Note: the PDK is modified. The flow below ran on ASAP7 with modified .lib files, in which the cells' delays, pin capacitances and power were randomly rescaled. The results are therefore not those of the original ASAP7. The other PDK files (.lef, .gds, wire RC) are unchanged.

--- src/rtl/fir3p_output_serializer.sv ---
// fir3p_output_serializer
// Takes one block of three phase outputs per in_valid from the 3-parallel FIR,
// scales and saturates each phase to OUT_W bits, buffers up to DEPTH blocks and
// streams the samples out oldest-first over a valid/ready handshake.
// Sticky overflow plus drop/saturation counters are kept for the test harness.
module fir3p_output_serializer #(
  parameter int IN_W  = 64,
  parameter int OUT_W = 16,
  parameter int SHIFT = 0,
  parameter int DEPTH = 4
) (
  input  logic             clk,
  input  logic             rst,
  input  logic             in_valid,
  input  logic [IN_W-1:0]  in_phase0,
  input  logic [IN_W-1:0]  in_phase1,
  input  logic [IN_W-1:0]  in_phase2,
  output logic             in_ready,
  output logic [OUT_W-1:0] out_sample,
  output logic             out_valid,
  input  logic             out_ready,
  output logic             out_sat,
  input  logic             clear_flags,
  output logic             overflow,
  output logic [15:0]      drop_cnt,
  output logic [15:0]      sat_cnt
);

  localparam int PW = $clog2(DEPTH);
  localparam int CW = PW + 1;
  localparam logic [CW-1:0] DEPTH_C = CW'(DEPTH);

  // Largest / smallest representable output value, widened to the input width
  localparam logic signed [IN_W-1:0] MAX_V = {{(IN_W-OUT_W+1){1'b0}}, {(OUT_W-1){1'b1}}};
  localparam logic signed [IN_W-1:0] MIN_V = {{(IN_W-OUT_W+1){1'b1}}, {(OUT_W-1){1'b0}}};

  // Result is {clamped, sample}
  function automatic logic [OUT_W:0] sat_fn(input logic signed [IN_W-1:0] v);
    logic signed [IN_W-1:0] s;
    s = v >>> SHIFT;
    if (s > MAX_V)
      sat_fn = {1'b1, 1'b0, {(OUT_W-1){1'b1}}};
    else if (s < MIN_V)
      sat_fn = {1'b1, 1'b1, {(OUT_W-1){1'b0}}};
    else
      sat_fn = {1'b0, s[OUT_W-1:0]};
  endfunction

  logic [3*OUT_W-1:0] blk_sample [DEPTH];
  logic [2:0]         blk_sat    [DEPTH];
  logic [PW-1:0]      wr_ptr;
  logic [PW-1:0]      rd_ptr;
  logic [CW-1:0]      count;
  logic [1:0]         ph;

  logic [OUT_W:0]     cap0, cap1, cap2;
  logic [1:0]         nclamp;
  logic [16:0]        sat_sum;
  logic [16:0]        drop_sum;
  logic               push, drop, pop, pop_last;

  assign out_valid = (count != '0);
  assign in_ready  = (count < DEPTH_C);
  assign push      = in_valid && (count < DEPTH_C);
  assign drop      = in_valid && (count == DEPTH_C);
  assign pop       = out_valid && out_ready;
  assign pop_last  = pop && (ph == 2'd2);

  // Scale/saturate the three incoming phases and total this block's clamps
  always_comb begin
    cap0     = sat_fn(in_phase0);
    cap1     = sat_fn(in_phase1);
    cap2     = sat_fn(in_phase2);
    nclamp   = {1'b0, cap0[OUT_W]} + {1'b0, cap1[OUT_W]} + {1'b0, cap2[OUT_W]};
    sat_sum  = {1'b0, sat_cnt} + {15'd0, nclamp};
    drop_sum = {1'b0, drop_cnt} + 17'd1;
  end

  // Present the head block entry selected by the phase index
  always_comb begin
    out_sample = blk_sample[rd_ptr][OUT_W-1:0];
    out_sat    = blk_sat[rd_ptr][0];
    case (ph)
      2'd1: begin
        out_sample = blk_sample[rd_ptr][2*OUT_W-1:OUT_W];
        out_sat    = blk_sat[rd_ptr][1];
      end
      2'd2: begin
        out_sample = blk_sample[rd_ptr][3*OUT_W-1:2*OUT_W];
        out_sat    = blk_sat[rd_ptr][2];
      end
      default: ;
    endcase
  end

  // Block storage; cleared on reset so the idle output reads as zero
  always_ff @(posedge clk or posedge rst) begin
    if (rst) begin
      for (int i = 0; i < DEPTH; i++) begin
        blk_sample[i] <= '0;
        blk_sat[i]    <= '0;
      end
    end else if (push) begin
      blk_sample[wr_ptr] <= {cap2[OUT_W-1:0], cap1[OUT_W-1:0], cap0[OUT_W-1:0]};
      blk_sat[wr_ptr]    <= {cap2[OUT_W], cap1[OUT_W], cap0[OUT_W]};
    end
  end

  // Pointers, occupancy and serial phase index; room test uses pre-edge count
  always_ff @(posedge clk or posedge rst) begin
    if (rst) begin
      wr_ptr <= '0;
      rd_ptr <= '0;
      count  <= '0;
      ph     <= 2'd0;
    end else begin
      if (push)
        wr_ptr <= wr_ptr + 1'b1;
      if (pop) begin
        if (ph == 2'd2) begin
          ph     <= 2'd0;
          rd_ptr <= rd_ptr + 1'b1;
        end else begin
          ph <= ph + 2'd1;
        end
      end
      count <= count + {{(CW-1){1'b0}}, push} - {{(CW-1){1'b0}}, pop_last};
    end
  end

  // Sticky statistics; a clear in the same cycle as an event wins
  always_ff @(posedge clk or posedge rst) begin
    if (rst) begin
      overflow <= 1'b0;
      drop_cnt <= '0;
      sat_cnt  <= '0;
    end else if (clear_flags) begin
      overflow <= 1'b0;
      drop_cnt <= '0;
      sat_cnt  <= '0;
    end else begin
      if (drop) begin
        overflow <= 1'b1;
        drop_cnt <= drop_sum[16] ? 16'hFFFF : drop_sum[15:0];
      end
      if (push)
        sat_cnt <= sat_sum[16] ? 16'hFFFF : sat_sum[15:0];
    end
  end

endmodule

--- config.mk ---
export PLATFORM = asap7
export DESIGN_NAME = fir3p_output_serializer
export DESIGN_NICKNAME = d
export VERILOG_FILES = /design/src/rtl/fir3p_output_serializer.sv
export SDC_FILE = /design/constraint.sdc
export NUM_CORES = 1
export LEC_CHECK = 0
export ABC_AREA = 1
export BC_NLDM_LIB_FILES = /design/modified/asap7sc7p5t_AO_RVT_FF_nldm_211120.lib /design/modified/asap7sc7p5t_INVBUF_RVT_FF_nldm_220122.lib /design/modified/asap7sc7p5t_OA_RVT_FF_nldm_211120.lib /design/modified/asap7sc7p5t_SIMPLE_RVT_FF_nldm_211120.lib /design/modified/asap7sc7p5t_SEQ_RVT_FF_nldm_220123.lib
export BUFFER_PORTS_ARGS = -buffer_cell BUFx2_ASAP7_75t_R
export CORE_ASPECT_RATIO = 0.9
export CORE_MARGIN = 2
export CORE_UTILIZATION = 56
export CORNER = BC
export CTS_CLUSTER_SIZE = 8
export DETAILED_ROUTE_END_ITERATION = 16
export GPL_ROUTABILITY_DRIVEN = 0
export PLACE_DENSITY_LB_ADDON = 0.08
export SETUP_SLACK_MARGIN = 10.0
export SYNTH_ARGS = -nofsm -noshare
export SYNTH_HDL_FRONTEND = slang
export SYNTH_SLANG_ARGS = --single-unit
export TNS_END_PERCENT = 5
--- constraint.sdc ---
# times in ps, capacitances in fF
create_clock -name clk -period 2080 [get_ports clk]
set_clock_uncertainty 20 [all_clocks]
set_input_delay 104 -clock clk [delete_from_list [all_inputs] [get_ports clk]]
set_output_delay 104 -clock clk [all_outputs]
set_load 0.5 [all_outputs]
--- asap7_excerpts/config.mk ---
# From asap7/config.mk (excerpt)
# The design's config.mk overrides what is set with ?=.
export DONT_USE_CELLS          = *x1p*_ASAP7* *xp*_ASAP7*
export DONT_USE_CELLS          += SDF* ICG*
export IO_PLACER_H             ?= M4
export IO_PLACER_V             ?= M5
export PLACE_DENSITY ?= 0.60
export MIN_ROUTING_LAYER       ?= M2
export MIN_CLK_ROUTING_LAYER   ?= M4
export MAX_ROUTING_LAYER       ?= M7
--- asap7_excerpts/tech.lef ---
# From asap7/lef/asap7_tech_1x_201209.lef (excerpt)
LAYER M2
  TYPE ROUTING ;
  DIRECTION HORIZONTAL ;
  WIDTH 0.018 ;
  PITCH 0.045 0.036 ;
END M2
LAYER M3
  TYPE ROUTING ;
  DIRECTION VERTICAL ;
  PITCH 0.036 ;
  WIDTH 0.018 ;
END M3
LAYER M4
  TYPE ROUTING ;
  DIRECTION HORIZONTAL ;
  PITCH 0.048 ;
  WIDTH 0.024 ;
END M4
LAYER M5
  TYPE ROUTING ;
  DIRECTION VERTICAL ;
  PITCH 0.048 ;
  WIDTH 0.024 ;
END M5
LAYER M6
  TYPE ROUTING ;
  DIRECTION HORIZONTAL ;
  PITCH 0.064 ;
  WIDTH 0.032 ;
END M6
LAYER M7
  TYPE ROUTING ;
  DIRECTION VERTICAL ;
  PITCH 0.064 ;
  WIDTH 0.032 ;
  TYPE ROUTING ;
  DIRECTION VERTICAL ;
END M7
# From asap7/lef/asap7sc7p5t_28_R_1x_220121a.lef (excerpt)
SITE asap7sc7p5t
  CLASS CORE ;
  SIZE 0.054 BY 0.270 ;
END asap7sc7p5t
--- asap7_excerpts/setRC.tcl ---
# From asap7/setRC.tcl (excerpt)
# Resistance in kohm and capacitance in fF, per um of wire. Final timing uses extracted values instead.
set_layer_rc -layer M2 -resistance 4.62311E-02 -capacitance 1.84542E-01
set_layer_rc -layer M3 -resistance 3.63251E-02 -capacitance 1.53955E-01
set_layer_rc -layer M4 -resistance 2.03083E-02 -capacitance 1.89434E-01
set_layer_rc -layer M5 -resistance 1.93005E-02 -capacitance 1.71593E-01
set_layer_rc -layer M6 -resistance 1.18619E-02 -capacitance 1.76146E-01
set_layer_rc -layer M7 -resistance 1.25311E-02 -capacitance 1.47030E-01
set_wire_rc -signal -resistance 3.23151E-02 -capacitance 1.73323E-01
set_wire_rc -clock -resistance 5.13971E-02 -capacitance 1.44549E-01
--- asap7_excerpts/modified/cells.lib ---
/* modified .lib (not the original values) */
/* An excerpt, not the whole library; the values are the modified ones that the flow read. It holds,
   for a selection of cell families, the type with the most instances after synthesis of run 1. Some
   cells of the worst setup path after synthesis of run 1 are included. Some of that path's arcs
   have their delay table, with only the index points near the path's slews and loads. Where several
   tables fit an arc's edges, the slowest sets its delay; tables that set no delay on this path are
   left out. Further tables are examples, with their first few index points only. All files have the
   units and conditions of the first. Other cells, attributes and tables are omitted. */
/* /design/modified/asap7sc7p5t_AO_RVT_FF_nldm_211120.lib (modified) */
library (asap7sc7p5t_AO_RVT_FF_nldm_211120) {
  delay_model : table_lookup;
  capacitive_load_unit (1,ff);
  leakage_power_unit : "1pW";
  time_unit : "1ps";
  voltage_unit : "1V";
  nom_voltage : 0.77;
  lu_table_template (delay_template_7x7_x1) {
    variable_1 : input_net_transition;
    variable_2 : total_output_net_capacitance;
  }
  cell (AOI21x1_ASAP7_75t_R) {
    area : 0.11664;
    leakage_power () {
      value : 74.3292;
    }
    pin (Y) {
      direction : output;
      function : "(!A1 * !B) + (!A2 * !B)";
      timing () {
        related_pin : "B";
        timing_sense : negative_unate;
        timing_type : combinational;
        when : "(A1 * !A2)";
        cell_fall (delay_template_7x7_x1) {
          index_1 ("10, 20");
          index_2 ("0.36, 0.72, 1.44");
          values ( \
            "7.28014, 8.50012, 10.6399", \
            "9.07825, 10.7119, 13.4845" \
          );
        }
      }
    }
    pin (A1) {
      direction : input;
      capacitance : 1.1654;
    }
    pin (A2) {
      direction : input;
      capacitance : 1.02438;
    }
    pin (B) {
      direction : input;
      capacitance : 1.16712;
    }
  }
}
/* /design/modified/asap7sc7p5t_INVBUF_RVT_FF_nldm_220122.lib (modified) */
library (asap7sc7p5t_INVBUF_RVT_FF_nldm_211120) {
  lu_table_template (delay_template_7x7_x1) {
    variable_1 : input_net_transition;
    variable_2 : total_output_net_capacitance;
  }
  cell (BUFx12f_ASAP7_75t_R) {
    area : 0.26244;
    pin (Y) {
      direction : output;
      function : "A";
      timing () {
        related_pin : "A";
        timing_sense : positive_unate;
        timing_type : combinational;
        cell_rise (delay_template_7x7_x1) {
          index_1 ("20, 40");
          index_2 ("5.76, 11.52, 23.04");
          values ( \
            "20.0384, 22.4219, 26.5185", \
            "24.3691, 26.7922, 30.9579" \
          );
        }
      }
    }
    pin (A) {
      direction : input;
      capacitance : 2.73184;
    }
  }
  cell (BUFx2_ASAP7_75t_R) {
    area : 0.0729;
    leakage_power () {
      value : 139.166;
    }
    pin (Y) {
      direction : output;
      function : "A";
    }
    pin (A) {
      direction : input;
      capacitance : 0.605894;
    }
  }
  cell (INVx1_ASAP7_75t_R) {
    area : 0.04374;
    leakage_power () {
      value : 50.2289;
    }
    pin (Y) {
      direction : output;
      function : "!A";
      timing () {
        related_pin : "A";
        timing_sense : negative_unate;
        timing_type : combinational;
        cell_rise (delay_template_7x7_x1) {
          index_1 ("10, 20, 40, 80");
          index_2 ("1.44, 2.88");
          values ( \
            "12.2814, 17.6235", \
            "16.1764, 22.504", \
            "21.5407, 30.017", \
            "29.1063, 40.4054" \
          );
        }
      }
    }
    pin (A) {
      direction : input;
      capacitance : 0.683716;
    }
  }
}
/* /design/modified/asap7sc7p5t_OA_RVT_FF_nldm_211120.lib (modified) */
library (asap7sc7p5t_OA_RVT_FF_nldm_211120) {
  lu_table_template (delay_template_7x7_x1) {
    variable_1 : input_net_transition;
    variable_2 : total_output_net_capacitance;
  }
  power_lut_template (power_template_7x7_x1) {
    variable_1 : input_transition_time;
    variable_2 : total_output_net_capacitance;
  }
  cell (OAI21x1_ASAP7_75t_R) {
    area : 0.11664;
    leakage_power () {
      value : 126.373;
    }
    pin (Y) {
      direction : output;
      function : "(!A1 * !A2) + (!B)";
      timing () {
        related_pin : "B";
        timing_sense : negative_unate;
        timing_type : combinational;
        when : "(!A1 * A2)";
        cell_fall (delay_template_7x7_x1) {
          index_1 ("20, 40, 80");
          index_2 ("0.72, 1.44, 2.88");
          values ( \
            "10.3468, 12.5606, 16.2997", \
            "12.9526, 15.8427, 20.7121", \
            "16.2595, 19.8702, 26.333" \
          );
        }
      }
      internal_power () {
        related_pin : "B";
        when : "(!A1 * A2)";
        rise_power (power_template_7x7_x1) {
          index_1 ("5, 10, 20");
          index_2 ("0.72, 1.44");
          values ( \
            "0.358665, 0.3656", \
            "0.350356, 0.354541", \
            "0.350455, 0.353631" \
          );
        }
      }
    }
    pin (A1) {
      direction : input;
      capacitance : 1.52423;
    }
    pin (A2) {
      direction : input;
      capacitance : 1.32707;
    }
    pin (B) {
      direction : input;
      capacitance : 1.69603;
    }
  }
}
/* /design/modified/asap7sc7p5t_SIMPLE_RVT_FF_nldm_211120.lib (modified) */
library (asap7sc7p5t_SIMPLE_RVT_FF_nldm_250407) {
  lu_table_template (delay_template_7x7) {
    variable_1 : input_net_transition;
    variable_2 : total_output_net_capacitance;
  }
  power_lut_template (power_template_7x7) {
    variable_1 : input_transition_time;
    variable_2 : total_output_net_capacitance;
  }
  cell (AND2x2_ASAP7_75t_R) {
    area : 0.08748;
    cell_leakage_power : 113.323;
    leakage_power () {
      value : 113.323;
    }
    pin (Y) {
      direction : output;
      function : "(A * B)";
    }
    pin (A) {
      direction : input;
      capacitance : 0.712564;
    }
    pin (B) {
      direction : input;
      capacitance : 0.727034;
    }
  }
  cell (AND4x2_ASAP7_75t_R) {
    area : 0.11664;
    pin (Y) {
      direction : output;
      function : "(A * B * C * D)";
      timing () {
        related_pin : "D";
        timing_sense : positive_unate;
        timing_type : combinational;
        cell_rise (delay_template_7x7) {
          index_1 ("5, 10");
          index_2 ("1.44, 2.88");
          values ( \
            "32.3381, 36.3636", \
            "33.1059, 37.1316" \
          );
        }
      }
    }
    pin (A) {
      direction : input;
      capacitance : 0.827628;
    }
    pin (B) {
      direction : input;
      capacitance : 0.773189;
    }
    pin (C) {
      direction : input;
      capacitance : 0.770322;
    }
    pin (D) {
      direction : input;
      capacitance : 0.792663;
    }
  }
  cell (FAx1_ASAP7_75t_R) {
    area : 0.20412;
    cell_leakage_power : 196.331;
    leakage_power () {
      value : 196.331;
    }
    pin (CON) {
      direction : output;
      function : "(!A * !B) + (!A * !CI) + (!B * !CI)";
      timing () {
        related_pin : "CI";
        timing_sense : negative_unate;
        timing_type : combinational;
        when : "(!A * B)";
        cell_rise (delay_template_7x7) {
          index_1 ("20, 40");
          index_2 ("1.44, 2.88, 5.76");
          values ( \
            "24.0589, 32.4557, 48.997", \
            "30.5444, 39.4406, 55.9896" \
          );
        }
      }
    }
    pin (SN) {
      direction : output;
      function : "(A * B * !CI) + (A * !B * CI) + (!A * B * CI) + (!A * !B * !CI)";
    }
    pin (A) {
      direction : input;
      capacitance : 1.85938;
    }
    pin (B) {
      direction : input;
      capacitance : 2.0402;
    }
    pin (CI) {
      direction : input;
      capacitance : 1.50267;
    }
  }
  cell (NAND2x1_ASAP7_75t_R) {
    area : 0.08748;
    cell_leakage_power : 140.934;
    leakage_power () {
      value : 140.934;
    }
    pin (Y) {
      direction : output;
      function : "(!A) + (!B)";
      timing () {
        related_pin : "B";
        timing_sense : negative_unate;
        timing_type : combinational;
        cell_fall (delay_template_7x7) {
          index_1 ("10, 20");
          index_2 ("0.72, 1.44");
          values ( \
            "6.58748, 8.52966", \
            "7.97806, 10.5562" \
          );
        }
      }
      internal_power () {
        related_pin : "B";
        rise_power (power_template_7x7) {
          index_1 ("5, 10, 20");
          index_2 ("0.72, 1.44, 2.88");
          values ( \
            "0.137266, 0.150076, 0.161797", \
            "0.125194, 0.136309, 0.149236", \
            "0.120927, 0.127576, 0.136496" \
          );
        }
      }
    }
    pin (A) {
      direction : input;
      capacitance : 1.10056;
    }
    pin (B) {
      direction : input;
      capacitance : 1.10216;
    }
  }
  cell (NOR2x1_ASAP7_75t_R) {
    area : 0.08748;
    cell_leakage_power : 76.149;
    leakage_power () {
      value : 76.149;
    }
    pin (Y) {
      direction : output;
      function : "(!A * !B)";
      timing () {
        related_pin : "A";
        timing_sense : negative_unate;
        timing_type : combinational;
        cell_rise (delay_template_7x7) {
          index_1 ("10, 20");
          index_2 ("1.44, 2.88");
          values ( \
            "8.35777, 11.4758", \
            "9.99096, 13.4556" \
          );
        }
      }
    }
    pin (A) {
      direction : input;
      capacitance : 1.40538;
    }
    pin (B) {
      direction : input;
      capacitance : 1.42441;
    }
  }
  cell (OR4x1_ASAP7_75t_R) {
    area : 0.10206;
    cell_leakage_power : 66.9243;
    leakage_power () {
      value : 66.9243;
    }
    pin (Y) {
      direction : output;
      function : "(A) + (B) + (C) + (D)";
    }
    pin (A) {
      direction : input;
      capacitance : 0.788316;
    }
    pin (B) {
      direction : input;
      capacitance : 0.736374;
    }
    pin (C) {
      direction : input;
      capacitance : 0.734801;
    }
    pin (D) {
      direction : input;
      capacitance : 0.756532;
    }
  }
  cell (OR4x2_ASAP7_75t_R) {
    area : 0.11664;
    pin (Y) {
      direction : output;
      function : "(A) + (B) + (C) + (D)";
      timing () {
        related_pin : "A";
        timing_sense : positive_unate;
        timing_type : combinational;
        cell_fall (delay_template_7x7) {
          index_1 ("5, 10, 20, 40");
          index_2 ("5.76, 11.52");
          values ( \
            "40.8132, 50.4142", \
            "41.9638, 51.5871", \
            "44.8787, 54.4927", \
            "51.1448, 60.7666" \
          );
        }
      }
    }
    pin (A) {
      direction : input;
      capacitance : 0.788344;
    }
    pin (B) {
      direction : input;
      capacitance : 0.736764;
    }
    pin (C) {
      direction : input;
      capacitance : 0.73402;
    }
    pin (D) {
      direction : input;
      capacitance : 0.755658;
    }
  }
  cell (TIEHIx1_ASAP7_75t_R) {
    area : 0.04374;
    cell_leakage_power : 1.06376;
    leakage_power () {
      value : 1.06376;
    }
    pin (H) {
      direction : output;
      function : "1";
    }
  }
  cell (XOR2x2_ASAP7_75t_R) {
    area : 0.16038;
    cell_leakage_power : 176.646;
    leakage_power () {
      value : 176.646;
    }
    pin (Y) {
      direction : output;
      function : "(A * !B) + (!A * B)";
      timing () {
        related_pin : "A";
        timing_sense : non_unate;
        timing_type : combinational;
        cell_rise (delay_template_7x7) {
          index_1 ("5, 10, 20");
          index_2 ("1.44, 2.88, 5.76");
          values ( \
            "30.7469, 34.188, 40.0458", \
            "32.7, 36.1466, 42.0032", \
            "36.0967, 39.5461, 45.4064" \
          );
        }
      }
    }
    pin (A) {
      direction : input;
      capacitance : 1.12528;
    }
    pin (B) {
      direction : input;
      capacitance : 1.22237;
    }
  }
}
/* /design/modified/asap7sc7p5t_SEQ_RVT_FF_nldm_220123.lib (modified) */
library (asap7sc7p5t_SEQ_RVT_FF_nldm_220123) {
  lu_table_template (delay_template_7x7) {
    variable_1 : input_net_transition;
    variable_2 : total_output_net_capacitance;
  }
  power_lut_template (passive_power_template_7x1) {
    variable_1 : input_transition_time;
  }
  cell (DFFASRHQNx1_ASAP7_75t_R) {
    area : 0.37908;
    leakage_power () {
      value : 289.82;
    }
    pin (QN) {
      direction : output;
      function : "IQN";
      timing () {
        related_pin : "CLK";
        timing_sense : non_unate;
        timing_type : rising_edge;
        cell_rise (delay_template_7x7) {
          index_1 ("5, 10, 20");
          index_2 ("0.72, 1.44, 2.88");
          values ( \
            "34.7273, 38.0473, 43.5271", \
            "36.1515, 39.4809, 44.9634", \
            "38.6968, 42.0266, 47.5086" \
          );
        }
      }
    }
    pin (CLK) {
      direction : input;
      capacitance : 0.472963;
      internal_power () {
        when : "(!D * !RESETN * !SETN * !QN)";
        rise_power (passive_power_template_7x1) {
          index_1 ("5, 10, 20");
          values ( \
            "0.224115, 0.220872, 0.217731" \
          );
        }
      }
    }
    pin (D) {
      direction : input;
      capacitance : 0.586023;
    }
    pin (RESETN) {
      direction : input;
      capacitance : 0.754734;
    }
    pin (SETN) {
      direction : input;
      capacitance : 1.09459;
    }
    ff (IQN,IQNN) {
      clear : "!SETN";
      clocked_on : "CLK";
      next_state : "!D";
      preset : "!RESETN";
    }
  }
}
The following results are with the modified .lib, not the original.
Cells and area after synthesis of run 1, for the excerpt's cell types
{"cell": "NAND2x1", "n": 269, "area_um2": 23.532}
{"cell": "DFFASRHQNx1", "n": 246, "area_um2": 93.254}
{"cell": "INVx1", "n": 199, "area_um2": 8.704}
{"cell": "OAI21x1", "n": 148, "area_um2": 17.263}
{"cell": "NOR2x1", "n": 128, "area_um2": 11.197}
{"cell": "AOI21x1", "n": 118, "area_um2": 13.764}
{"cell": "AND2x2", "n": 113, "area_um2": 9.885}
{"cell": "BUFx2", "n": 61, "area_um2": 4.447}
{"cell": "OR4x1", "n": 32, "area_um2": 3.266}
{"cell": "XOR2x2", "n": 20, "area_um2": 3.208}
{"cell": "BUFx12f", "n": 5, "area_um2": 1.312}
{"cell": "AND4x2", "n": 4, "area_um2": 0.467}
{"cell": "FAx1", "n": 3, "area_um2": 0.612}
{"cell": "OR4x2", "n": 1, "area_um2": 0.117}
{"cell": "TIEHIx1", "n": 1, "area_um2": 0.044}
{"cell": "types not in the excerpt (24)", "n": 356, "area_um2": 40.707}
{"cell": "all cells", "n": 1704, "area_um2": 231.778}

Cell delays on the worst setup path before layout of run 1
OpenSTA, ideal clock, no wires.
{"block": "synth_launch", "kind": "in2reg", "port_arrival_ps": 104.0}
{"cell": "AND4x2", "arc": "D->Y", "edges": "rise->rise", "in_slew_ps": 0.0, "fanout": 1, "output_load_fF": 1.10, "cell_delay_ps": 30.6}
{"cell": "NAND2x1", "arc": "B->Y", "edges": "rise->fall", "in_slew_ps": 13.3, "fanout": 1, "output_load_fF": 1.41, "cell_delay_ps": 9.1}
{"cell": "NOR2x1", "arc": "A->Y", "edges": "fall->rise", "in_slew_ps": 11.6, "fanout": 1, "output_load_fF": 1.44, "cell_delay_ps": 8.6}
{"cell": "NAND3x1", "arc": "A->Y", "edges": "rise->fall", "in_slew_ps": 11.0, "fanout": 1, "output_load_fF": 1.33, "cell_delay_ps": 8.6}
{"cell": "OAI21x1", "arc": "A2->Y", "edges": "fall->rise", "in_slew_ps": 12.4, "fanout": 7, "output_load_fF": 11.89, "cell_delay_ps": 40.6}
{"cell": "INVx1", "arc": "A->Y", "edges": "rise->fall", "in_slew_ps": 78.5, "fanout": 1, "output_load_fF": 1.42, "cell_delay_ps": 22.8}
{"cell": "NOR2x1", "arc": "B->Y", "edges": "fall->rise", "in_slew_ps": 30.6, "fanout": 5, "output_load_fF": 5.38, "cell_delay_ps": 21.6}
{"cell": "INVx1", "arc": "A->Y", "edges": "rise->fall", "in_slew_ps": 31.5, "fanout": 1, "output_load_fF": 1.50, "cell_delay_ps": 16.8}
{"cell": "FAx1", "arc": "CI->CON", "edges": "fall->rise", "in_slew_ps": 20.6, "fanout": 1, "output_load_fF": 2.04, "cell_delay_ps": 27.7}
{"cell": "FAx1", "arc": "CON->SN", "edges": "rise->fall", "in_slew_ps": 44.4, "fanout": 2, "output_load_fF": 1.75, "cell_delay_ps": 21.8}
{"cell": "INVx1", "arc": "A->Y", "edges": "fall->rise", "in_slew_ps": 38.9, "fanout": 1, "output_load_fF": 1.70, "cell_delay_ps": 22.7}
{"cell": "OAI21x1", "arc": "B->Y", "edges": "rise->fall", "in_slew_ps": 27.7, "fanout": 2, "output_load_fF": 2.67, "cell_delay_ps": 17.4}
{"cell": "FAx1", "arc": "CI->CON", "edges": "fall->rise", "in_slew_ps": 22.6, "fanout": 3, "output_load_fF": 3.06, "cell_delay_ps": 34.4}
{"cell": "INVx2", "arc": "A->Y", "edges": "rise->fall", "in_slew_ps": 57.9, "fanout": 1, "output_load_fF": 1.42, "cell_delay_ps": 13.6}
{"cell": "NOR2x1", "arc": "B->Y", "edges": "fall->rise", "in_slew_ps": 18.8, "fanout": 2, "output_load_fF": 3.08, "cell_delay_ps": 13.7}
{"cell": "NAND2x2", "arc": "B->Y", "edges": "rise->fall", "in_slew_ps": 20.5, "fanout": 4, "output_load_fF": 6.58, "cell_delay_ps": 15.9}
{"cell": "NOR2x2", "arc": "B->Y", "edges": "fall->rise", "in_slew_ps": 21.6, "fanout": 3, "output_load_fF": 3.77, "cell_delay_ps": 11.4}
{"cell": "NAND2x2", "arc": "B->Y", "edges": "rise->fall", "in_slew_ps": 14.9, "fanout": 4, "output_load_fF": 3.84, "cell_delay_ps": 10.9}
{"cell": "OR4x2", "arc": "A->Y", "edges": "fall->fall", "in_slew_ps": 16.4, "fanout": 3, "output_load_fF": 5.76, "cell_delay_ps": 43.8}
{"cell": "NOR2x2", "arc": "B->Y", "edges": "fall->rise", "in_slew_ps": 26.2, "fanout": 5, "output_load_fF": 7.40, "cell_delay_ps": 16.8}
{"cell": "BUFx12f", "arc": "A->Y", "edges": "rise->rise", "in_slew_ps": 23.7, "fanout": 10, "output_load_fF": 13.30, "cell_delay_ps": 23.9}
{"cell": "AOI21x1", "arc": "B->Y", "edges": "rise->fall", "in_slew_ps": 15.0, "fanout": 1, "output_load_fF": 1.33, "cell_delay_ps": 11.7}
{"cell": "OAI21x1", "arc": "A2->Y", "edges": "fall->rise", "in_slew_ps": 20.4, "fanout": 1, "output_load_fF": 0.59, "cell_delay_ps": 11.0}
{"block": "synth_capture", "t_arrival_ps": 559.4, "required_ps": 2045.2, "setup_slack_ps": 1485.8}

The following results are with the modified .lib, not the original.
==> results of run 1 <==
## through the flow
stage / utilization [%] / instance area (sq um)
floorplan: - / 242.5
global placement: 63.42 / 256.3
detailed placement: 63.46 / 256.5
CTS: 66.26 / 267.8
global route: 66.26 / 267.8
finish: 66.26 / 267.8
## cell usage in the layout, fill, tap and decap left out, types with 9 or more instances in the layout
cell type / count
AND2x2: 113
DFFASRHQNx1: 246
NOR2x1: 128
NAND3x1: 15
OA211x2: 102
AO21x1: 28
AO21x2: 10
INVx2: 9
AOI21x1: 118
NOR2x2: 18
BUFx16f: 32
XOR2x2: 20
AND3x1: 11
OR4x1: 32
TIEHIx1: 246
OAI21x1: 148
OR3x1: 21
BUFx2: 248
NOR3x1: 10
OA21x2: 53
AND4x1: 21
NAND2x1: 269
INVx1: 197
## worst reg2reg max path, stage by stage, from the launching register on
cell	delay (ps)
DFFASRHQNx1	45
INVx2	21
NOR2x2	21
NAND2x2	28
NOR2x1	28
INVx4	97
BUFx3	137
NAND2x1	28
OAI21x1	10
## path summary, 6_finish.rpt
path | end | slack, ps | cells after the start
setup / recovery | out_sample[13] | 1453 | 8
hold / removal | sat_cnt[5]$_DFFE_PP0P_ | 22 | 1
setup reg to reg | blk_sample[62]$_DFFE_PP0P_ | 1627 | 8
hold reg to reg | sat_cnt[5]$_DFFE_PP0P_ | 22 | 1
max in group asynchronous | blk_sample[153]$_DFFE_PP0P_ | 1765 | 4
min in group asynchronous | blk_sample[73]$_DFFE_PP0P_ | 30 | 2
## report_power, final
part           leakage (nW)  switching (mW)  internal, mW
clock                  18.2          0.0760        0.0808
combinational           144           0.260         0.161
sequential             43.2          0.0429         0.185
## metal layers
layer | track usage [%] | wire length [microns] | up-vias
M5 | 2.864 | 230 | 2
M2 | 24.53 | 1870 | 9248
M6 | 0 | 3 | 0
M1 | - | - | 6188
M4 | 4.521 | 753 | 206
M3 | 21.32 | 2573 | 1154
M7 | 0 | 0 | -
## sequential cells by signal, summed over array words and instances (netlist names)
signal and flops:
blk_sample 192, drop_cnt 16, sat_cnt 16, blk_sat 12, count 3, ph 2, rd_ptr 2, wr_ptr 2
overflow 1
## final cells by class
type	count	area, sq um
Fill cell	2221	136.4
Timing Repair Buffer	259	19.33
Tie cell	246	10.76
Clock buffer	38	11.31
Tap cell	140	4.082
Sequential cell	246	93.25
Inverter	214	9.783
Multi-Input combinational cell	1145	119.3
## kinds of logic (layout without fill, tap and decap cells)
family,count (synthesis),count (layout),share of synthesized area [%]
fa+ha+maj,4,4,0.3208
buf+inv,312,511,8.297
flops,246,246,40.23
other cells,1,246,0.01887
xor+xnor,21,21,1.453
compound gates,466,466,22.79
simple gates,654,654,26.89
==> results.sh, run 1 <==
export IMPL_status="finished clean"
export IMPL_clkLatencyLatePin_ps=86
export IMPL_die_w_microns=25.44
export IMPL_power_density_nw_per_um2=3009
export IMPL_synth_cells=1704
export IMPL_routed_via_count=16800
export IMPL_crit_slowest_cell="BUFx3"
export IMPL_critPathBufInv=4
export IMPL_postCtsResizedCells=0
export IMPL_max_cap_violations=0
export IMPL_hold_start="sat_cnt[5]$_DFFE_PP0P_"
export IMPL_slew_headroom_pct=10.08
export IMPL_io_buffers=248
export IMPL_worstPathCellList="BUFx3, BUFx6f, BUFx3, NAND2x1, OA211x2, OA21x2, OR3x1, BUFx2"
export IMPL_io_pins=249
export IMPL_timing_hold_ws_ps=22.12
export IMPL_yosysMostFrequentCell="NAND2x1"
export IMPL_die_area_sq_um=592.8
export IMPL_fmax_mhz=1595
export IMPL_fin_cells=2288
export IMPL_cp_end_kind="output pin"
export IMPL_grt_total_usage_pct=10.85
export IMPL_grt_first_pass_wirelength_mm=8.329
export IMPL_crit_arrival_ps=503
export IMPL_wl_per_cell_microns=2.374
export IMPL_power_mw=0.8057
export IMPL_nets=2348
export IMPL_synth_warnings=1
export IMPL_rsz0062_at_grt="no"
export IMPL_cp_max_fo=108
export IMPL_antenna_left=0
export IMPL_grt_pass1_vias=15460
export IMPL_synth_ff_type="DFFASRHQNx1"
export IMPL_synth_top_cell_by_area="DFFASRHQNx1"
export IMPL_ys_seq_elements=246
export IMPL_slew_violations=0
export IMPL_synth_top_area_share_pct=40.23
export IMPL_antennaDiodeCount=0
export IMPL_cts_buffers=36
export IMPL_synth_common_cells="269 x NAND2x1, 246 x DFFASRHQNx1, 199 x INVx1"
export IMPL_critPathMaxStageDelay_ps=101
export IMPL_yosysSeqAreaShare_pct=40.23
export IMPL_reg2reg_from="count[2]$_DFF_PP0_"
export IMPL_row_count=70
export IMPL_setup_slack_ps=1453
export IMPL_leakagePower_nw=205.0
export IMPL_worst_slew_pin_transition_ps=287.7
export IMPL_hold_class="flop to flop"
export IMPL_path_delay_family="buffers and inverters"
export IMPL_synth_area_top_cells="DFFASRHQNx1 40%, NAND2x1 10%, OAI21x1 7.4%, AOI21x1 5.9%, OA211x2 5.1%"
export IMPL_syn_cell_area_sq_um=231.8
export IMPL_clkTransAtPathRegs_ps=10
export IMPL_cpMostUsedCell="BUFx3"
export IMPL_clock_path_buffers=3
export IMPL_overflow=0
export IMPL_startpoint="rd_ptr[1]$_DFFE_PP0P_"
export IMPL_worstPathRequired_ps=1956
export IMPL_finalCritPeriodShare_pct=30.15
export IMPL_start_util_pct=57.35
export IMPL_tns_ps=0
export IMPL_first_pass_iters=4
export IMPL_async_reset_ff_share_pct=100.0
export IMPL_cts_setup_buffers=0
export IMPL_dp_cells=2250
export IMPL_yosysUniqueCellTypes=39
export IMPL_cts_tree="built"
export IMPL_clock_sinks=246
export IMPL_ir_worst_vdd_v=0.002415
export IMPL_grt_max_degree=109
export IMPL_setup_viol=0
export IMPL_drive_gt1_share_pct=30.07
export IMPL_synthToLayoutAreaGrowth_pct=15.53
export IMPL_period_needed_ps=627.1
export IMPL_vias_per_cell=7.342
export IMPL_place_ws_ps=1380
export IMPL_die_y_microns=23.30
export IMPL_postSynthAreaPerCell_sq_um=0.1360
export IMPL_cts_root_buf="BUFx8"
export IMPL_post_route_drc_count=0
export IMPL_hold_buffers=0
export IMPL_hold_viol=0
export IMPL_cp_start_kind="flop"
export IMPL_cts_max_level=2
export IMPL_first_iter_violations=387
export IMPL_coreArea_sq_um=404.2
export IMPL_path_class="flop to output pin"
export IMPL_routed_wl_mm=5.431
export IMPL_dpl_hpwl_mm=3.791
(Power assumes the default switching activity.)
==> run 2, diff against run 1 <==
clock period = 595 ps   (was 2080 ps; I/O delays follow)
The following results are with the modified .lib, not the original.
==> results.sh, run 2 (same netlist as run 1, synthesis figures left out) <==
export IMPL_overflow=0
export IMPL_grt_first_pass_wirelength_mm=8.669
export IMPL_cts_tree="built"
export IMPL_worstPathCellList="BUFx2, BUFx2, BUFx2, INVx1, OR4x1, NOR2x1, NOR2x1, AO21x1, NOR2x2, NOR2x1, INVx1, FAx1, INVx1, OAI21x1, FAx1, INVx2, NOR2x1, NAND2x2, NOR2x2, NAND2x2, OR4x2, NOR2x2, AOI21x1, OAI22x1"
export IMPL_fin_util_pct=69.79
export IMPL_power_switching_mw=1.351
export IMPL_first_pass_iters=4
export IMPL_nets=2534
export IMPL_max_cap_violations=0
export IMPL_synthToLayoutAreaGrowth_pct=21.70
export IMPL_cpMostUsedCell="NOR2x1"
export IMPL_wl_m4_microns=806
export IMPL_final_common_cell="BUFx2"
export IMPL_die_area_sq_um=592.8
export IMPL_rsz0062_at_grt="no"
export IMPL_critPathMaxStageDelay_ps=54
export IMPL_slew_headroom_pct=-22.34
export IMPL_slew_violations=57
export IMPL_cp_max_fo=14
export IMPL_cts_max_level=2
export IMPL_hold_class="input port to flop"
export IMPL_p_comb_share_pct=52.3
export IMPL_p_int_mw=1.521
export IMPL_antenna_left=0
export IMPL_final_cell_mix="424 x BUFx2, 269 x NAND2x1, 246 x DFFASRHQNx1, 246 x TIEHIx1, 197 x INVx1"
export IMPL_cp_end_kind="flop"
export IMPL_wl_m2_mm=1.903
export IMPL_die_y_microns=23.30
export IMPL_grt_pass1_vias=16270
export IMPL_grt_total_usage_pct=11.19
export IMPL_setup_viol=0
export IMPL_start_util_pct=57.35
export IMPL_vias_per_cell=7.069
export IMPL_row_count=70
export IMPL_cts_buffers=36
export IMPL_p_sw_share_pct=47.03
export IMPL_seq_power_share_pct=27.8
export IMPL_clkTransAtPathRegs_ps=10
export IMPL_place_ws_ps=46.23
export IMPL_routed_via_count=17500
export IMPL_first_iter_violations=399
export IMPL_path_delay_family="simple AND/OR/NAND/NOR gates"
export IMPL_crit_arrival_ps=545
export IMPL_largest_reg_flops=192
export IMPL_cts_setup_buffers=0
export IMPL_io_pins=249
export IMPL_power_mw=2.872
export IMPL_critPathBufInv=7
export IMPL_m3_length_mm=2.664
export IMPL_routed_wl_mm=5.601
export IMPL_setup_slack_ps=96.58
export IMPL_clkLatencyLatePin_ps=87
export IMPL_reg2reg_depth=7
export IMPL_p_clk_share_pct=19.9
export IMPL_post_route_drc_count=0
export IMPL_io_buffers=248
export IMPL_period_needed_ps=498.4
export IMPL_fin_cells=2476
export IMPL_worstPathRequired_ps=642
export IMPL_violations="slew limit"
export IMPL_ir_worst_vdd_v=0.01107
export IMPL_crit_slowest_cell="FAx1"
export IMPL_tns_ps=0
export IMPL_die_w_microns=25.44
export IMPL_fmax_mhz=2006
export IMPL_finalCritPeriodShare_pct=83.77
export IMPL_leakagePower_nw=220.6
export IMPL_postCtsResizedCells=0
export IMPL_status="complete, but fails checks"
export IMPL_final_cell_area_sq_um=282.1
export IMPL_drive_gt1_share_pct=35.70
export IMPL_hold_depth=6
export IMPL_timing_hold_ws_ps=2.618
export IMPL_dpl_instance_area_sq_um=257.4
export IMPL_hold_viol=0
export IMPL_clock_path_buffers=3
export IMPL_antennaDiodeCount=0
export IMPL_top_layer="M5"
export IMPL_worst_slew_pin_transition_ps=391.5
export IMPL_worst_path_stages=24
export IMPL_power_density_nw_per_um2=10180
export IMPL_wl_per_cell_microns=2.262
export IMPL_path_class="input port to flop"
export IMPL_cp_start_kind="input port"
export IMPL_reg_top3="blk_sample (192), drop_cnt (16), sat_cnt (16)"
export IMPL_grt_max_degree=103
export IMPL_dp_cells=2260
export IMPL_dpl_hpwl_mm=3.803
export IMPL_clock_sinks=246
export IMPL_coreArea_sq_um=404.2
export IMPL_cts_root_buf="BUFx8"
export IMPL_largest_register="blk_sample"
==> run 2: changes by cell type in the layout (fill, tap and decap cells not counted) <==
| cell | previous run | this run |
|---|---|---|
| BUFx2 | 248 | 424 |
| INVx13 | 0 | 1 |
| INVx6 | 0 | 1 |
| INVx3 | 4 | 3 |
| BUFx3 | 6 | 16 |
| BUFx16f | 32 | 33 |
==> run 2: final timing paths <==
kind,startpoint,endpoint,slack (ps)
worst max-delay path,in_phase0[0],sat_cnt[3]$_DFFE_PP0P_,97
worst min-delay path,in_phase2[12],blk_sample[92]$_DFFE_PP0P_,3
worst max register to register,count[2]$_DFF_PP0_,blk_sample[14]$_DFFE_PP0P_,167
worst min register to register,sat_cnt[5]$_DFFE_PP0P_,sat_cnt[5]$_DFFE_PP0P_,22
max in group asynchronous,rst,blk_sample[31]$_DFFE_PP0P_,371
min in group asynchronous,rst,blk_sample[75]$_DFFE_PP0P_,14
==> run 2: layer usage <==
metal	up-vias	GRT usage, %
M4	207	4.605
M3	1176	22.28
M7	-	0
M6	0	0
M1	6562	-
M2	9558	25.27
M5	0	2.676
==> run 2: final cells by class <==
type | count | area, sq um
tap | 140 | 4.082
inverter | 214 | 9.827
tie | 246 | 10.76
sequential | 246 | 93.25
multi-input combinational | 1145 | 119.3
timing repair buffer | 445 | 33.04
clock buffer | 39 | 11.63
clock inverter | 1 | 0.2187
fill | 2118 | 122.1
==> run 2: worst register-to-register path: stages (launching register included) <==
cell and delay (ps):
DFFASRHQNx1 45, INVx2 19, NOR2x2 20, AND3x1 72
INVx4 69, BUFx6f 125, NAND2x1 37, OAI21x1 12
==> run 2: what timing repair did <==
action / 4_1_cts / 5_1_grt
endpoints found under the setup margin: 0 / 0
hold endpoints to repair: 326 / 1
hold buffers: 175 / 1
==> run 2: power by group through the flow <==
| stage | Sequential, mW | Combinational [mW] | Clock (mW) |
|---|---|---|---|
| 2_1_floorplan | 0.794 | 1.22 | 0 |
| 3_3_place_gp | 0.801 | 1.44 | 0 |
| 3_5_place_dp | 0.803 | 1.46 | 0 |
| 4_1_cts | 0.798 | 1.49 | 0.576 |
| 5_1_grt | 0.811 | 1.57 | 0.600 |
| 6_report | 0.798 | 1.50 | 0.572 |
==> run 3, diff against run 2 <==
CORE_UTILIZATION = 53   (was 56)
clock period = 400 ps   (was 595 ps; I/O delays follow)
The following results are with the modified .lib, not the original.
==> results.sh, run 3 (same netlist as run 1, synthesis figures left out) <==
export IMPL_status="finished clean"
export IMPL_reg_top3="blk_sample (192), drop_cnt (16), sat_cnt (16)"
export IMPL_die_w_microns=26.04
export IMPL_critPathBufInv=5
export IMPL_largest_register="blk_sample"
export IMPL_synthToLayoutAreaGrowth_pct=25.60
export IMPL_p_comb_share_pct=52.6
export IMPL_clock_sinks=246
export IMPL_hold_depth=7
export IMPL_clkTransAtPathRegs_ps=10
export IMPL_slew_violations=0
export IMPL_power_mw=4.281
export IMPL_holdPathEnd="blk_sample[22]$_DFFE_PP0P_"
export IMPL_clkLatencyLatePin_ps=89
export IMPL_cts_buffers=36
export IMPL_max_cap_violations=0
export IMPL_clock_path_buffers=3
export IMPL_cp_max_fo=7
export IMPL_hold_class="input port to flop"
export IMPL_io_pins=249
export IMPL_antenna_left=0
export IMPL_busiest_layer="M2"
export IMPL_crit_slowest_cell="OR4x2"
export IMPL_worstPathRequired_ps=448
export IMPL_p_int_mw=2.249
export IMPL_r2r_end="sat_cnt[7]$_DFFE_PP0P_"
export IMPL_slew_headroom_pct=37.12
export IMPL_power_density_nw_per_um2=14710
export IMPL_antennaDiodeCount=0
export IMPL_ir_worst_vdd_v=0.01261
export IMPL_die_area_sq_um=620.8
export IMPL_hold_viol=0
export IMPL_cts_max_level=2
export IMPL_dp_cells=2318
export IMPL_post_route_drc_count=0
export IMPL_fmax_mhz=2588
export IMPL_finalCritPeriodShare_pct=96.61
export IMPL_coreArea_sq_um=427.3
export IMPL_first_pass_iters=3
export IMPL_nets=2618
export IMPL_first_iter_violations=340
export IMPL_cp_end_kind="flop"
export IMPL_fin_cells=2564
export IMPL_vias_per_cell=7.002
export IMPL_leakagePower_nw=234.1
export IMPL_largest_reg_flops=192
export IMPL_routed_wl_mm=5.742
export IMPL_power_switching_mw=2.032
export IMPL_grt_first_pass_wirelength_mm=8.869
export IMPL_start_util_pct=54.25
export IMPL_drive_gt1_share_pct=38.22
export IMPL_dpl_hpwl_mm=3.952
export IMPL_row_count=72
export IMPL_final_common_cell="BUFx2"
export IMPL_seq_power_share_pct=27.7
export IMPL_rrSetupSlack_ps=23
export IMPL_worst_slew_pin_transition_ps=201.2
export IMPL_rsz0062_at_grt="yes"
export IMPL_cp_start_kind="input port"
export IMPL_critPathMaxStageDelay_ps=49
export IMPL_hold_start="in_phase1[6]"
export IMPL_grt_total_usage_pct=11.01
export IMPL_cts_root_buf="BUFx8"
export IMPL_period_needed_ps=386.4
export IMPL_cts_tree="built"
export IMPL_wl_per_cell_microns=2.239
export IMPL_path_delay_family="simple AND/OR/NAND/NOR gates"
export IMPL_p_clk_share_pct=19.7
export IMPL_crit_arrival_ps=434
export IMPL_cpMostUsedCell="NOR2x2"
export IMPL_p_sw_share_pct=47.47
export IMPL_reg2reg_depth=14
export IMPL_m2_usage_pct=25.44
export IMPL_final_cell_mix="429 x BUFx2, 268 x NAND2x1, 246 x DFFASRHQNx1, 246 x TIEHIx1, 193 x INVx1"
export IMPL_grt_pass1_vias=16550
export IMPL_m3_usage_pct=21.55
export IMPL_path_class="input port to flop"
export IMPL_overflow=0
export IMPL_worstPathCellList="BUFx2, INVx1, OR5x1, NOR2x1, NAND2x1, NOR2x1, NOR2x2, NOR2x2, INVx3, FAx1, INVx1, OAI21x1, FAx1, INVx2, NOR2x1, NAND2x2, NOR2x2, NAND2x2, OR4x2, NOR2x2, AOI21x1, OAI22x1"
export IMPL_use_m4_pct=4.083
export IMPL_routed_via_count=17950
export IMPL_setup_viol=0
export IMPL_reg2reg_from="sat_cnt[0]$_DFFE_PP0P_"
export IMPL_die_y_microns=23.84
export IMPL_grt_max_degree=73
export IMPL_io_buffers=248
run 3: stage by stage:
stage	area, sq um	utilization (%)	hold WS [ps]	setup TNS (ps)	setup slack (ps)
after floorplan	242.5	-	15.37	-1565	-110.2
after global placement	263.1	61.58	20.88	-1195	-81.86
after detailed placement	263.1	61.58	21.36	-1220	-84.28
after CTS	289.2	67.68	0.01761	0	5.265
after global routing	291.1	68.13	1.083	0	1.071
final	291.1	68.13	3.767	0	13.56
run 3: tightest hold or removal path: stages:
cell and delay [ps]:
BUFx2 13, BUFx2 16, BUFx2 16, INVx1 7, BUFx2 15, AO21x2 27
OAI21x1 9
run 3: area by class of cell:
type / count / area [sq um]
clock buffers: 38 / 11.31
flip-flops and latches: 246 / 93.25
fillers: 2286 / 136.1
multi-input cells: 1146 / 119.5
repair buffers: 528 / 41.49
clock inverters: 2 / 0.6415
inverters: 214 / 9.914
well taps: 144 / 4.199
tie cells: 246 / 10.76
run 3: power groups by stage:
| stage | clock network [mW] | registers (mW) | logic [mW] |
|---|---|---|---|
| after floorplan | 0 | 1.18 | 1.82 |
| after global placement | 0 | 1.20 | 2.15 |
| after detailed placement | 0 | 1.20 | 2.17 |
| after CTS | 0.851 | 1.20 | 2.23 |
| after global routing | 0.886 | 1.20 | 2.37 |
| final | 0.845 | 1.19 | 2.25 |
run 3: metal layers:
layer | share of wire (%) | routed length, microns
M7 | 0 | 0
M6 | 0 | 0
M5 | 4.4 | 255
M4 | 13 | 759
M3 | 47 | 2712
M2 | 35 | 2015
run 3: timing repair:
action                                  4_1_cts  5_1_grt
pin swaps                                     1       18
hold endpoints to repair                    299        3
gates cloned                                  0        1
endpoints found under the setup margin       11       33
setup buffers                                 0       11
hold buffers                                192        2
run 3: how the worst max path moves through the flow:
stage | startpoint | cells after the start | end
2_1_floorplan | in_phase2[38] | 22 | sat_cnt[0]$_DFFE_PP0P_
3_3_place_gp | in_phase0[0] | 22 | sat_cnt[3]$_DFFE_PP0P_
3_5_place_dp | in_phase0[31] | 22 | sat_cnt[3]$_DFFE_PP0P_
4_1_cts | rd_ptr[1]$_DFFE_PP0P_ | 6 | out_sample[14]
5_1_grt | in_phase0[14] | 22 | sat_cnt[7]$_DFFE_PP0P_
6_report | in_phase0[14] | 22 | sat_cnt[7]$_DFFE_PP0P_
